## src/rtl/alu_defs.sv

```systemverilog
// Shared definitions for the ALU sequencer: FSM state codes and the ALU opcode map.
package alu_defs;

    localparam int NB_STATE = 3;

    typedef enum logic [NB_STATE-1:0] {
        ST_WAIT_A  = 3'd0,
        ST_WAIT_B  = 3'd1,
        ST_WAIT_OP = 3'd2,
        ST_EXEC    = 3'd3,
        ST_DONE    = 3'd4
    } state_t;

    // Opcode values understood by the downstream ALU (funct-style encoding).
    localparam logic [5:0] OP_ADD = 6'b100000;
    localparam logic [5:0] OP_SUB = 6'b100010;
    localparam logic [5:0] OP_AND = 6'b100100;
    localparam logic [5:0] OP_OR  = 6'b100101;
    localparam logic [5:0] OP_XOR = 6'b100110;
    localparam logic [5:0] OP_NOR = 6'b100111;
    localparam logic [5:0] OP_SRA = 6'b000011;
    localparam logic [5:0] OP_SRL = 6'b000010;

endpackage

```

## src/rtl/btn_edge.sv

```systemverilog
// Two-flop rising-edge detector for a level push-button.
// History resets to 1 so a button already held when reset drops never produces an edge.
module btn_edge (
    input  logic clock,
    input  logic reset,
    input  logic i_btn,
    output logic o_edge
);

    logic r_q1;
    logic r_q2;

    always_ff @(posedge clock) begin
        if (reset) begin
            r_q1 <= 1'b1;
            r_q2 <= 1'b1;
        end else begin
            r_q1 <= i_btn;
            r_q2 <= r_q1;
        end
    end

    assign o_edge = r_q1 & ~r_q2;

endmodule

```

## src/rtl/alu_op_sequencer.sv

```systemverilog
// Loads A, B and opcode from the switch bus in fixed order, waits ALU_LATENCY cycles,
// then captures the ALU result and pulses o_valid.
module alu_op_sequencer
    import alu_defs::*;
#(
    parameter int NB_DATA     = 6,
    parameter int NB_OP       = 6,
    parameter int ALU_LATENCY = 1
) (
    input  logic               clock,
    input  logic               reset,
    input  logic [NB_DATA-1:0] i_sw,
    input  logic               i_btn_a,
    input  logic               i_btn_b,
    input  logic               i_btn_op,
    input  logic [NB_DATA-1:0] i_alu_result,
    output logic [NB_DATA-1:0] o_A,
    output logic [NB_DATA-1:0] o_B,
    output logic [NB_OP-1:0]   o_OP,
    output logic [NB_DATA-1:0] o_result,
    output logic               o_valid,
    output logic               o_busy,
    output logic               o_seq_err,
    output logic [2:0]         o_state
);

    localparam int                NB_CNT   = $clog2(ALU_LATENCY + 1);
    localparam logic [NB_CNT-1:0] CNT_LAST = NB_CNT'(ALU_LATENCY - 1);

    // Bit order: [0]=A, [1]=B, [2]=OP
    logic [2:0]        w_edge;
    logic              w_exp_edge;
    state_t            r_state;
    logic [NB_CNT-1:0] r_cnt;

    btn_edge u_edge [2:0] (
        .clock  (clock),
        .reset  (reset),
        .i_btn  ({i_btn_op, i_btn_b, i_btn_a}),
        .o_edge (w_edge)
    );

    // The edge this state is waiting for; EXEC waits for none, so any edge there is an error.
    always_comb begin
        w_exp_edge = 1'b0;
        case (r_state)
            ST_WAIT_A, ST_DONE: w_exp_edge = w_edge[0];
            ST_WAIT_B:          w_exp_edge = w_edge[1];
            ST_WAIT_OP:         w_exp_edge = w_edge[2];
            default:            w_exp_edge = 1'b0;
        endcase
    end

    always_ff @(posedge clock) begin
        if (reset) begin
            r_state   <= ST_WAIT_A;
            r_cnt     <= '0;
            o_A       <= '0;
            o_B       <= '0;
            o_OP      <= '0;
            o_result  <= '0;
            o_valid   <= 1'b0;
            o_busy    <= 1'b0;
            o_seq_err <= 1'b0;
        end else begin
            o_valid   <= 1'b0;
            o_seq_err <= (|w_edge) & ~w_exp_edge;
            case (r_state)
                ST_WAIT_A, ST_DONE: begin
                    if (w_edge[0]) begin
                        o_A     <= i_sw;
                        r_state <= ST_WAIT_B;
                    end
                end
                ST_WAIT_B: begin
                    if (w_edge[1]) begin
                        o_B     <= i_sw;
                        r_state <= ST_WAIT_OP;
                    end
                end
                ST_WAIT_OP: begin
                    if (w_edge[2]) begin
                        o_OP    <= i_sw[NB_OP-1:0];
                        r_cnt   <= '0;
                        o_busy  <= 1'b1;
                        r_state <= ST_EXEC;
                    end
                end
                ST_EXEC: begin
                    if (r_cnt == CNT_LAST) begin
                        o_result <= i_alu_result;
                        o_valid  <= 1'b1;
                        o_busy   <= 1'b0;
                        r_state  <= ST_DONE;
                    end else begin
                        r_cnt <= r_cnt + 1'b1;
                    end
                end
                default: r_state <= ST_WAIT_A;
            endcase
        end
    end

    assign o_state = r_state;

endmodule

```

## config.mk

```make
export PLATFORM = ihp-sg13g2
export DESIGN_NAME = alu_op_sequencer
export DESIGN_NICKNAME = d
export VERILOG_FILES = /design/src/rtl/alu_defs.sv /design/src/rtl/btn_edge.sv /design/src/rtl/alu_op_sequencer.sv
export SDC_FILE = /design/constraint.sdc
export NUM_CORES = 1
export LEC_CHECK = 0
export CAP_MARGIN = 20
export CORE_AREA = 18 18 111 114
export DETAILED_ROUTE_END_ITERATION = 10
export DIE_AREA = 0 0 129 132
export DONT_BUFFER_PORTS = 1
export PLACE_DENSITY_LB_ADDON = 0.05
export SLEW_MARGIN = 30
export SYNTH_ARGS = -nofsm -noshare
export SYNTH_HDL_FRONTEND = slang
export SYNTH_SLANG_ARGS = --single-unit
```

## constraint.sdc

```tcl
create_clock -name clock -period 1.5 [get_ports clock]
set_clock_uncertainty 0.05 [all_clocks]
set_input_delay 0.45 -clock clock [delete_from_list [all_inputs] [get_ports clock]]
set_output_delay 0.45 -clock clock [all_outputs]
set_load 0.01 [all_outputs]
```

# After elaboration in Yosys (flattened, before gate mapping)

Cells that the tools add are included.

Memories kept: 0
Bits in latches: 0
Input bits: 17
Memory bits (read-only): 0
Bits in registers: 37
RAM bits: 0

Mux-type cells: 13
Div/mod/pow operators: 0
Order comparisons: 0
Reductions and logical operators: 12
Equal/unequal tests: 8
Multiply operators: 0
Add/sub/neg operators: 1
Bitwise gates (word level): 10
Shift operators: 0

Operators by type and width:

| kind                                                             | number |
|---|---|
| 3-bit two-way mux                                                | 4 |
| 3-bit case mux with 4 select lines                               | 1 |
| 2-bit AND reduction                                              | 5 |
| 3-bit by 2-bit == test with 1-bit output (second input constant) | 2 |
| 2-bit by 1-bit != test with 1-bit output (second input constant) | 3 |
| 1-bit inverter                                                   | 6 |
| 1-bit two-way mux                                                | 5 |
| 1-bit AND                                                        | 4 |
| 1-bit case mux with 2 select lines                               | 2 |
| 4-bit AND reduction                                              | 1 |
| 2-bit OR reduction                                               | 2 |
| 3-bit by 1-bit == test with 1-bit output (second input constant) | 1 |
| 3-bit == test (second input constant)                            | 1 |
| 3-bit zero test                                                  | 1 |
| 1-bit case mux with 3 select lines                               | 1 |
| 3-bit AND reduction                                              | 1 |
| 3-bit OR reduction                                               | 1 |
| 2-bit != test (second input constant)                            | 1 |
| 2-bit nonzero test                                               | 1 |
| 1-bit adder (second input constant)                              | 1 |

# Logic depth before layout (Yosys ltp)

Gate-level depths: netlist of run 1.

Depth in word-level cells: 5
Gate-level depth with buffers: 5
Mapped depth without buffers: 3

# Cells and area by module

Synthesis of run 1 repeated with hierarchy kept, for this count alone.

Cells, all modules: 160
Area, all modules: 2,942.9 sq um

Modules (own cells, without submodules):

| module           | sequential area each (sq um) | area each (sq um) | cells each | instances |
|---|---|---|---|---|
| alu_op_sequencer | 1,469.7                      | 2,545.6           | 142        | 1 |
| btn_edge         | 98.0                         | 132.5             | 6          | 3 |

# Least setup slack after synthesis of run 1

No wires, ideal clock.

Kind: input port to flip-flop
Start: input port reset
End: register o_valid
Library setup time: 0.124 ns
Stages: 4
Path slack: 0.409 ns
Buffers on the path: 3
Arrival: 0.918 ns
Data required time: 1.326 ns
Cells stage by stage: buf_1 -> buf_1 -> buf_1 -> nor2_1

Word-level cells in the longest chain between the ends: 1

Ends and longest elaborated chain:

| what                                | line                   | text |
|---|---|---|
| start, declared                     | alu_op_sequencer.sv:11 | `input logic reset,` |
| 2-bit OR reduction (no source line) | n/a                    |  |
| end signal, assigned                | alu_op_sequencer.sv:62 | `o_valid <= 1'b0;` |
| end signal, assigned                | alu_op_sequencer.sv:66 | `o_valid <= 1'b0;` |
| end signal, assigned                | alu_op_sequencer.sv:92 | `o_valid <= 1'b1;` |
| end, declared                       | alu_op_sequencer.sv:21 | `output logic o_valid,` |

No other way between the ends.
A chain may end at the register's enable or synchronous reset.

# Worst setup path in the final report of run 1

Start: register r_state[1] (netlist: o_state[1])
End: register o_OP[4]

Word-level cells in the longest chain between the ends: 2

Ends and longest elaborated chain:

| what                                     | line                   | text |
|---|---|---|
| start, declared                          | alu_op_sequencer.sv:33 | `state_t r_state;` |
| start signal, assigned                   | alu_op_sequencer.sv:56 | `r_state <= ST_WAIT_A;` |
| start signal, assigned                   | alu_op_sequencer.sv:72 | `r_state <= ST_WAIT_B;` |
| start signal, assigned                   | alu_op_sequencer.sv:78 | `r_state <= ST_WAIT_OP;` |
| 3-bit by 2-bit == test with 1-bit output | alu_op_sequencer.sv:68 | `case (r_state)` |
| 2-bit AND reduction (no source line)     | n/a                    |  |
| end signal, assigned                     | alu_op_sequencer.sv:83 | `o_OP <= i_sw[NB_OP-1:0];` |
| end, declared                            | alu_op_sequencer.sv:19 | `output logic [NB_OP-1:0] o_OP,` |

No other way between the ends.

==> results.cfg, run 1 <==
[floorplan]
pin_count = 47
core_um2 = 8750
die_h_um = 132
dieArea_um2 = 17000
die_w_um = 129
row_count = 25
start_util_pct = 33.4
taps = 0

[clocking]
cts_resized = 0
clk_path_buf_depth = 2
cts-root-buf = buf_4
post-cts-setup-buffers = 0
clk_latency_ns = 0.22
cts_sinks = 36
htreeDepth = 3
cts_made_buffers = 9
clk_pin_slew_ns = 0.04
cts_tree = built
cts_hold_buf = 0

[grt]
antenna_found_initial = 0
grt_use_total_pct = 4.68
grt_pass1_vias = 1113
grt_max_degree = 43
grt_overflow = 0
grt_pass1_wl_mm = 8.20

[synthesis]
synth_cells = 150
synth.top_cell.area_share_pct = 60.3
yosysTopAreaCell = dfrbpq_1
syn_area_per_cell_um2 = 19.5
yosys_warnings = 1
synth_cell_type_count = 22
synth.area.top_cells = dfrbpq_1 60%, mux2_1 7.4%, nor2b_1 6.5%
synth.cell_area_um2 = 2930
ys_seq_area_share_pct = 60.3
synth_seq_cells = 36

[setup_path]
critPathLaunchType = register
path_cells = nor2b_2, nand3_1, mux2_1
max_stage_delay_ns = 0.35
arrival_ns = 1.23
worstPathRequired_ns = 1.56
cp_slowest_cell = nand3_1
critPathBufInv = 0
worstSetupPathType = register to register
end_kind = register
crit_fanout = 7
critPathTopFamily = simple AND/OR/NAND/NOR gates

[timing]
slew_headroom_pct = 84.5
drv_fanout = 0
setup_tns_ns = 0
hold_viol = 0
maxSlewViolCount = 0
timing.fmax_mhz = 858
tightest_slew_ns = 0.389
fin_crit_sh_pct = 77.7
rsz0062_at_grt = false
setup_viol = 0
layout_min_cycle_time_ns = 1.17

[layout]
stdcell_count = 193
syn_to_final_growth_pct = 11.9
nets = 208
drive_above_1_share_pct = 7.25
diodes = 0
n_fill_cell = 566
final-seq-area_um2 = 1760
multi_input_area_um2 = 1050
mostFrequentLayoutCells = 36 x dfrbpq_1, 36 x tiehi, 21 x nor2b_1

[power_and_ir_drop]
vdd_drop_max_v = 0.00233
p_leak_nw = 350
pwr_density_cell_nw_per_um2 = 551

[drt]
metal2_length_mm = 2.96
drt-total-wl_mm = 5.37
dr.first_iter.drc_count = 50
dr_wl_metal3_mm = 2.36
viasPerCell = 5.52
drc = 0
wl_metal4_um = 55
detail_route.first_pass.iterations = 4
drtAntennaViolNets = 0
wl_per_cell_um = 27.8
via_count = 1066

[min_path]
hp-class = input port to register

[place]
dp.cells = 180
dp_hpwl_mm = 4.04
gp_congestion = 0.498
port_buffers = 0

[status]
status = finished, final reports clean

[run]
cap_violations = 0
## layer usage
| metal | track usage, % | up-vias | share of wire, % |
|---|---|---|---|
| Metal5 | 0 | - | 0 |
| Metal4 | 0 | 0 | 1.0 |
| Metal3 | 7.18 | 9 | 44 |
| Metal2 | 12.0 | 472 | 55 |
| Metal1 | - | 585 | - |
## area by class of cell
type	instances	share of cell area, %
inverter	2	0.332
clock inverter	4	0.665
clock buffer	9	3.99
sequential	36	53.9
multi-input combinational	101	32.0
tie	36	7.98
timing repair buffer	5	1.16
## report_power, final
group	internal [mW]	switching, mW
sequential	1.30	0.00844
clock	0.227	0.223
combinational	0.0179	0.0286
## sequential cells by signal (all words and copies together) (netlist names)
signal and count:
o_busy 1, u_edge.r_q2 3, o_result 6, o_seq_err 1, u_edge.r_q1 3, o_OP 6, o_valid 1, o_A 6
o_B 6, o_state 3
## path summary, 6_finish.rpt
check	start	end	slack, ns	cells after the start
worst min register to register	u_edge[2].r_q1	u_edge[2].r_q2	0.26	1
worst max-delay path	o_state[1]	o_OP[4]	0.33	3
worst max register to register	o_state[1]	o_OP[4]	0.33	3
worst min-delay path	reset	o_A[4]	0.23	1
## synth_stat cells
library cell	count
nor4_2	1
nand3_1	15
nor2_1	4
nand3b_1	1
nand2_1	6
a221oi_1	1
buf_8	1
o21ai_1	6
and4_1	1
nand2b_1	3
nor3_1	2
buf_4	1
inv_1	2
or2_1	7
buf_1	8
mux2_1	12
or3_1	1
nor2b_1	21
dfrbpq_1	36
a21oi_1	17
nor2b_2	3
tiehi	1
## kinds of logic (layout without fill, tap and decap cells)
group | after synthesis | count (layout) | share of synthesized area [%]
AO/OA/AOI/OAI | 24 | 24 | 7.63
AND/OR/NAND/NOR | 65 | 65 | 20.8
other | 1 | 36 | 0.248
buffers and inverters | 12 | 20 | 3.66
flip-flops | 36 | 36 | 60.3
multiplexers | 12 | 12 | 7.44
## metrics by stage
stage	setup slack [ns]	hold slack [ns]	cell area, µm²	util [%]	power, mW
2_1_floorplan	0.409	0.229	3180	-	1.37
3_3_place_gp	0.389	0.236	3120	35.7	1.37
3_5_place_dp	0.306	0.244	3120	35.7	1.37
4_1_cts	0.297	0.230	3270	37.4	1.83
5_1_grt	0.211	0.218	3270	37.4	1.87
6_report	0.334	0.230	3270	37.4	1.80
## worst reg2reg max path: cells and delay by family (launching register included)
family | cells | stage delay [ns]
flip-flops | 1 | 0.28
multiplexers | 1 | 0.21
AND/OR/NAND/NOR | 2 | 0.51
(Power assumes the default switching activity.)
==> inputs of run 2 (changes only) <==
Clock period 1.5 ns to 1.2 ns, I/O delays scaled along.
==> results.cfg, run 2 (same netlist as run 1, synthesis figures left out) <==
[status]
status = finished, final reports clean

[setup_path]
arrival_ns = 0.69
path_cells = buf_2, buf_4
end_kind = output pin
max_stage_delay_ns = 0.22
r2r_cells = 3
worstPathRequired_ns = 0.79
worstSetupPathType = register to output pin
cp_slowest_cell = dfrbpq_1
r2r_setup_slack_ns = 0.13
critPathLaunchType = register
crit_fanout = 7
r2r-start = u_edge[2].r_q1
crit_start = o_state[0]

[timing]
fin_crit_sh_pct = 91.5
slew_headroom_pct = 84.6
maxSlewViolCount = 0
setup_viol = 0
tightest_slew_ns = 0.385
layout_min_cycle_time_ns = 1.10
rsz0062_at_grt = false
hold_viol = 0
timing.fmax_mhz = 911
drv_fanout = 0
setup_tns_ns = 0

[grt]
grtUsagemetal4_pct = 0
metal2_usage_pct = 11.5
grt_pass1_wl_mm = 8.24
busiest_layer = Metal2
grt_max_degree = 43
antenna_found_initial = 0
metal3_usage_pct = 7.54
grt_overflow = 0
grt_use_total_pct = 4.66
grt_pass1_vias = 1174

[layout]
fin_area_um2 = 3310
n_fill_cell = 587
mostFrequentLayoutCells = 36 x dfrbpq_1, 36 x tiehi, 21 x nor2b_1
diodes = 0
nets = 211
drive_above_1_share_pct = 8.16
syn_to_final_growth_pct = 13.0

[drt]
via_count = 1070
dr.first_iter.drc_count = 40
detail_route.first_pass.iterations = 4
viasPerCell = 5.46
drt-total-wl_mm = 5.46
drc = 0
wl_per_cell_um = 27.8
drtAntennaViolNets = 0

[floorplan]
die_w_um = 129
start_util_pct = 33.4
taps = 0
pin_count = 47
die_h_um = 132
core_um2 = 8750
dieArea_um2 = 17000
row_count = 25

[clocking]
clk_pin_slew_ns = 0.04
cts-root-buf = buf_4
htreeDepth = 3
post-cts-setup-buffers = 0
cts_made_buffers = 9
cts_sinks = 36
clk_latency_ns = 0.23
clk_path_buf_depth = 2
cts_tree = built

[power_and_ir_drop]
vdd_drop_max_v = 0.00336
p_leak_nw = 345
pwr_density_cell_nw_per_um2 = 685

[run]
cap_violations = 0

[place]
port_buffers = 0
dp_hpwl_mm = 4.20
post_dp_cell_area_um2 = 3140
gp_congestion = 0.501

[min_path]
hp-class = input port to register
holdCritStartpoint = reset
min_delay_path_depth = 1
## run 2: changes by cell type in the layout (fill, tap and decap cells not counted), sizes merged
cell  delta
buf      +3
## run 2: per-stage QoR
step	power [mW]	util, %	hold WS (ns)	setup WS [ns]	cells
after floorplan	1.71	-	0.229	0.199	185
after global placement	1.71	35.9	0.241	0.139	183
after detailed placement	1.71	35.9	0.247	0.126	183
after CTS	2.29	37.7	0.135	0.0420	196
after global routing	2.35	37.8	0.116	0.0269	196
final	2.27	37.8	0.132	0.102	196
## run 2: power by group
group	total, mW	internal [mW]	switching (mW)
sequential	1.63	1.62	0.00930
clock	0.570	0.284	0.286
combinational	0.0618	0.0239	0.0379
## run 2: timing repair
action	CTS	global route
hold buffers	0	0
gates resized for setup	1	2
setup endpoints to repair	1	1
## run 2: final cells by class
| type | instances | area, µm² | share of cell area, % |
|---|---|---|---|
| multi-input combinational | 101 | 1050 | 31.7 |
| clock inverter | 4 | 21.8 | 0.659 |
| clock buffer | 9 | 131 | 3.95 |
| tie | 36 | 261 | 7.90 |
| timing repair buffer | 8 | 68.9 | 2.09 |
| sequential | 36 | 1760 | 53.3 |
| inverter | 2 | 10.9 | 0.329 |
## run 2: worst max-delay path: cells and delay by family (launching register included)
| kind | cells | cell delay [ns] |
|---|---|---|
| buffers and inverters | 2 | 0.24 |
| DFF | 1 | 0.22 |
## run 2: worst paths after layout
path                                        to
worst min register to register  u_edge[2].r_q2
worst max register to register         o_OP[2]
worst max-delay path                o_state[0]
worst min-delay path                    o_A[5]
## run 2: metal layers
layer / share of wire, % / routed length (µm) / vias up
Metal1: - / - / 591
Metal2: 54 / 2970 / 475
Metal3: 45 / 2480 / 4
Metal4: 0.16 / 9 / 0
Metal5: 0 / 0 / -
==> inputs of run 3 (changes only) <==
Settings changed: SETUP_SLACK_MARGIN set to 0.15.
==> results.cfg, run 3 (same netlist as run 1, synthesis figures left out) <==
[setup_path]
crit_fanout = 6
worstSetupPathType = register to register
worstPathRequired_ns = 1.25
arrival_ns = 1.08
end_kind = register
critPathLaunchType = register

[grt]
grt_pass1_vias = 1182
grt_max_degree = 43
grt_use_total_pct = 4.74
grt_overflow = 0
antenna_found_initial = 0
grt_pass1_wl_mm = 8.37

[timing]
tightest_slew_ns = 0.220
setup_viol = 0
timing.fmax_mhz = 978
fin_crit_sh_pct = 85.2
layout_min_cycle_time_ns = 1.02
rsz0062_at_grt = true
maxSlewViolCount = 0
slew_headroom_pct = 91.2
drv_fanout = 0
setup_tns_ns = 0
hold_viol = 0

[power_and_ir_drop]
power_frac_seq_pct = 71.8
p_leak_nw = 341
clkPwrFrac_pct = 25.1
power.internal_mw = 1.94
vdd_drop_max_v = 0.00414
power.switching_uw = 336
pwr_density_cell_nw_per_um2 = 664
combPwrFrac_pct = 3.1
swShare_pct = 14.8
power_mw = 2.28

[min_path]
hp-class = input port to register

[run]
cap_violations = 0

[clocking]
clk_latency_ns = 0.23
clk_path_buf_depth = 2
cts_sinks = 36
cts_made_buffers = 9
cts_tree = built
clk_pin_slew_ns = 0.04
htreeDepth = 3
cts_hold_buf = 0
cts-root-buf = buf_4

[floorplan]
dieArea_um2 = 17000
die_w_um = 129
pin_count = 47
die_h_um = 132
row_count = 25
core_um2 = 8750
start_util_pct = 33.4
taps = 0

[place]
gp_congestion = 0.501
dp_hpwl_mm = 4.20
port_buffers = 0

[layout]
multi_input_area_um2 = 1050
n_fill_cell = 578
drive_above_1_share_pct = 12.9
mostFrequentLayoutCells = 36 x tiehi, 34 x dfrbpq_1, 21 x nor2b_1
nets = 217
final-seq-area_um2 = 1770
syn_to_final_growth_pct = 17.1
diodes = 0
final_common_cell = tiehi

[drt]
wl_per_cell_um = 28.0
drc = 0
dr.first_iter.drc_count = 41
drt-total-wl_mm = 5.65
drtAntennaViolNets = 0
viasPerCell = 5.50
via_count = 1111
detail_route.first_pass.iterations = 4

[status]
status = finished, final reports clean
==> run 3: routing by layer <==
metal	vias to the layer above	wire length (µm)	track usage (%)
Metal2	506	3130	11.8
Metal4	0	2	0
Metal3	2	2520	7.56
Metal1	603	-	-
Metal5	-	0	0
==> run 3: what timing repair did <==
action,4_1_cts,5_1_grt
pin swaps,2,1
endpoints found under the setup margin,13,24
setup buffers,3,3
resized for setup,4,11
==> run 3: area by class of cell <==
class                      count  share of cell area, %
inverter                       2                  0.318
tie                           36                   7.62
clock inverter                 4                  0.635
multi-input combinational    101                   30.8
timing repair buffer          14                   5.29
clock buffer                   9                   3.81
sequential                    36                   51.6
==> run 3: final timing paths <==
path	from	to	slack, ns	depth (start not counted)
hold / removal	reset	o_A[5]	0.13	1
setup / recovery	o_state[0]	o_A[3]	0.18	6
setup reg to reg	o_state[0]	o_A[3]	0.18	6
hold reg to reg	u_edge[2].r_q1	u_edge[2].r_q2	0.26	1
==> run 3: power by group through the flow <==
stage / sequential, mW / clock, mW / combinational, mW
6_report: 1.63 / 0.571 / 0.0712
5_1_grt: 1.63 / 0.645 / 0.0789
4_1_cts: 1.63 / 0.596 / 0.0618
3_5_place_dp: 1.65 / 0 / 0.0587
3_3_place_gp: 1.65 / 0 / 0.0581
2_1_floorplan: 1.65 / 0 / 0.0589
==> run 3: stage by stage <==
step / util [%] / setup WS [ns] / area [µm²] / hold WS, ns / std cells
after floorplan: - / 0.199 / 3180 / 0.229 / 185
after global placement: 35.9 / 0.139 / 3140 / 0.241 / 183
after detailed placement: 35.9 / 0.126 / 3140 / 0.247 / 183
after CTS: 38.1 / 0.125 / 3340 / 0.135 / 199
after global routing: 39.2 / 0.129 / 3430 / 0.116 / 202
final: 39.2 / 0.178 / 3430 / 0.131 / 202
==> run 3: critical path, stage by stage, from the launching register on <==
cell,delay [ns]
dfrbpq_2,0.21
buf_8,0.08
buf_1,0.09
buf_2,0.09
or2_2,0.18
o21ai_1,0.11
a21oi_1,0.09
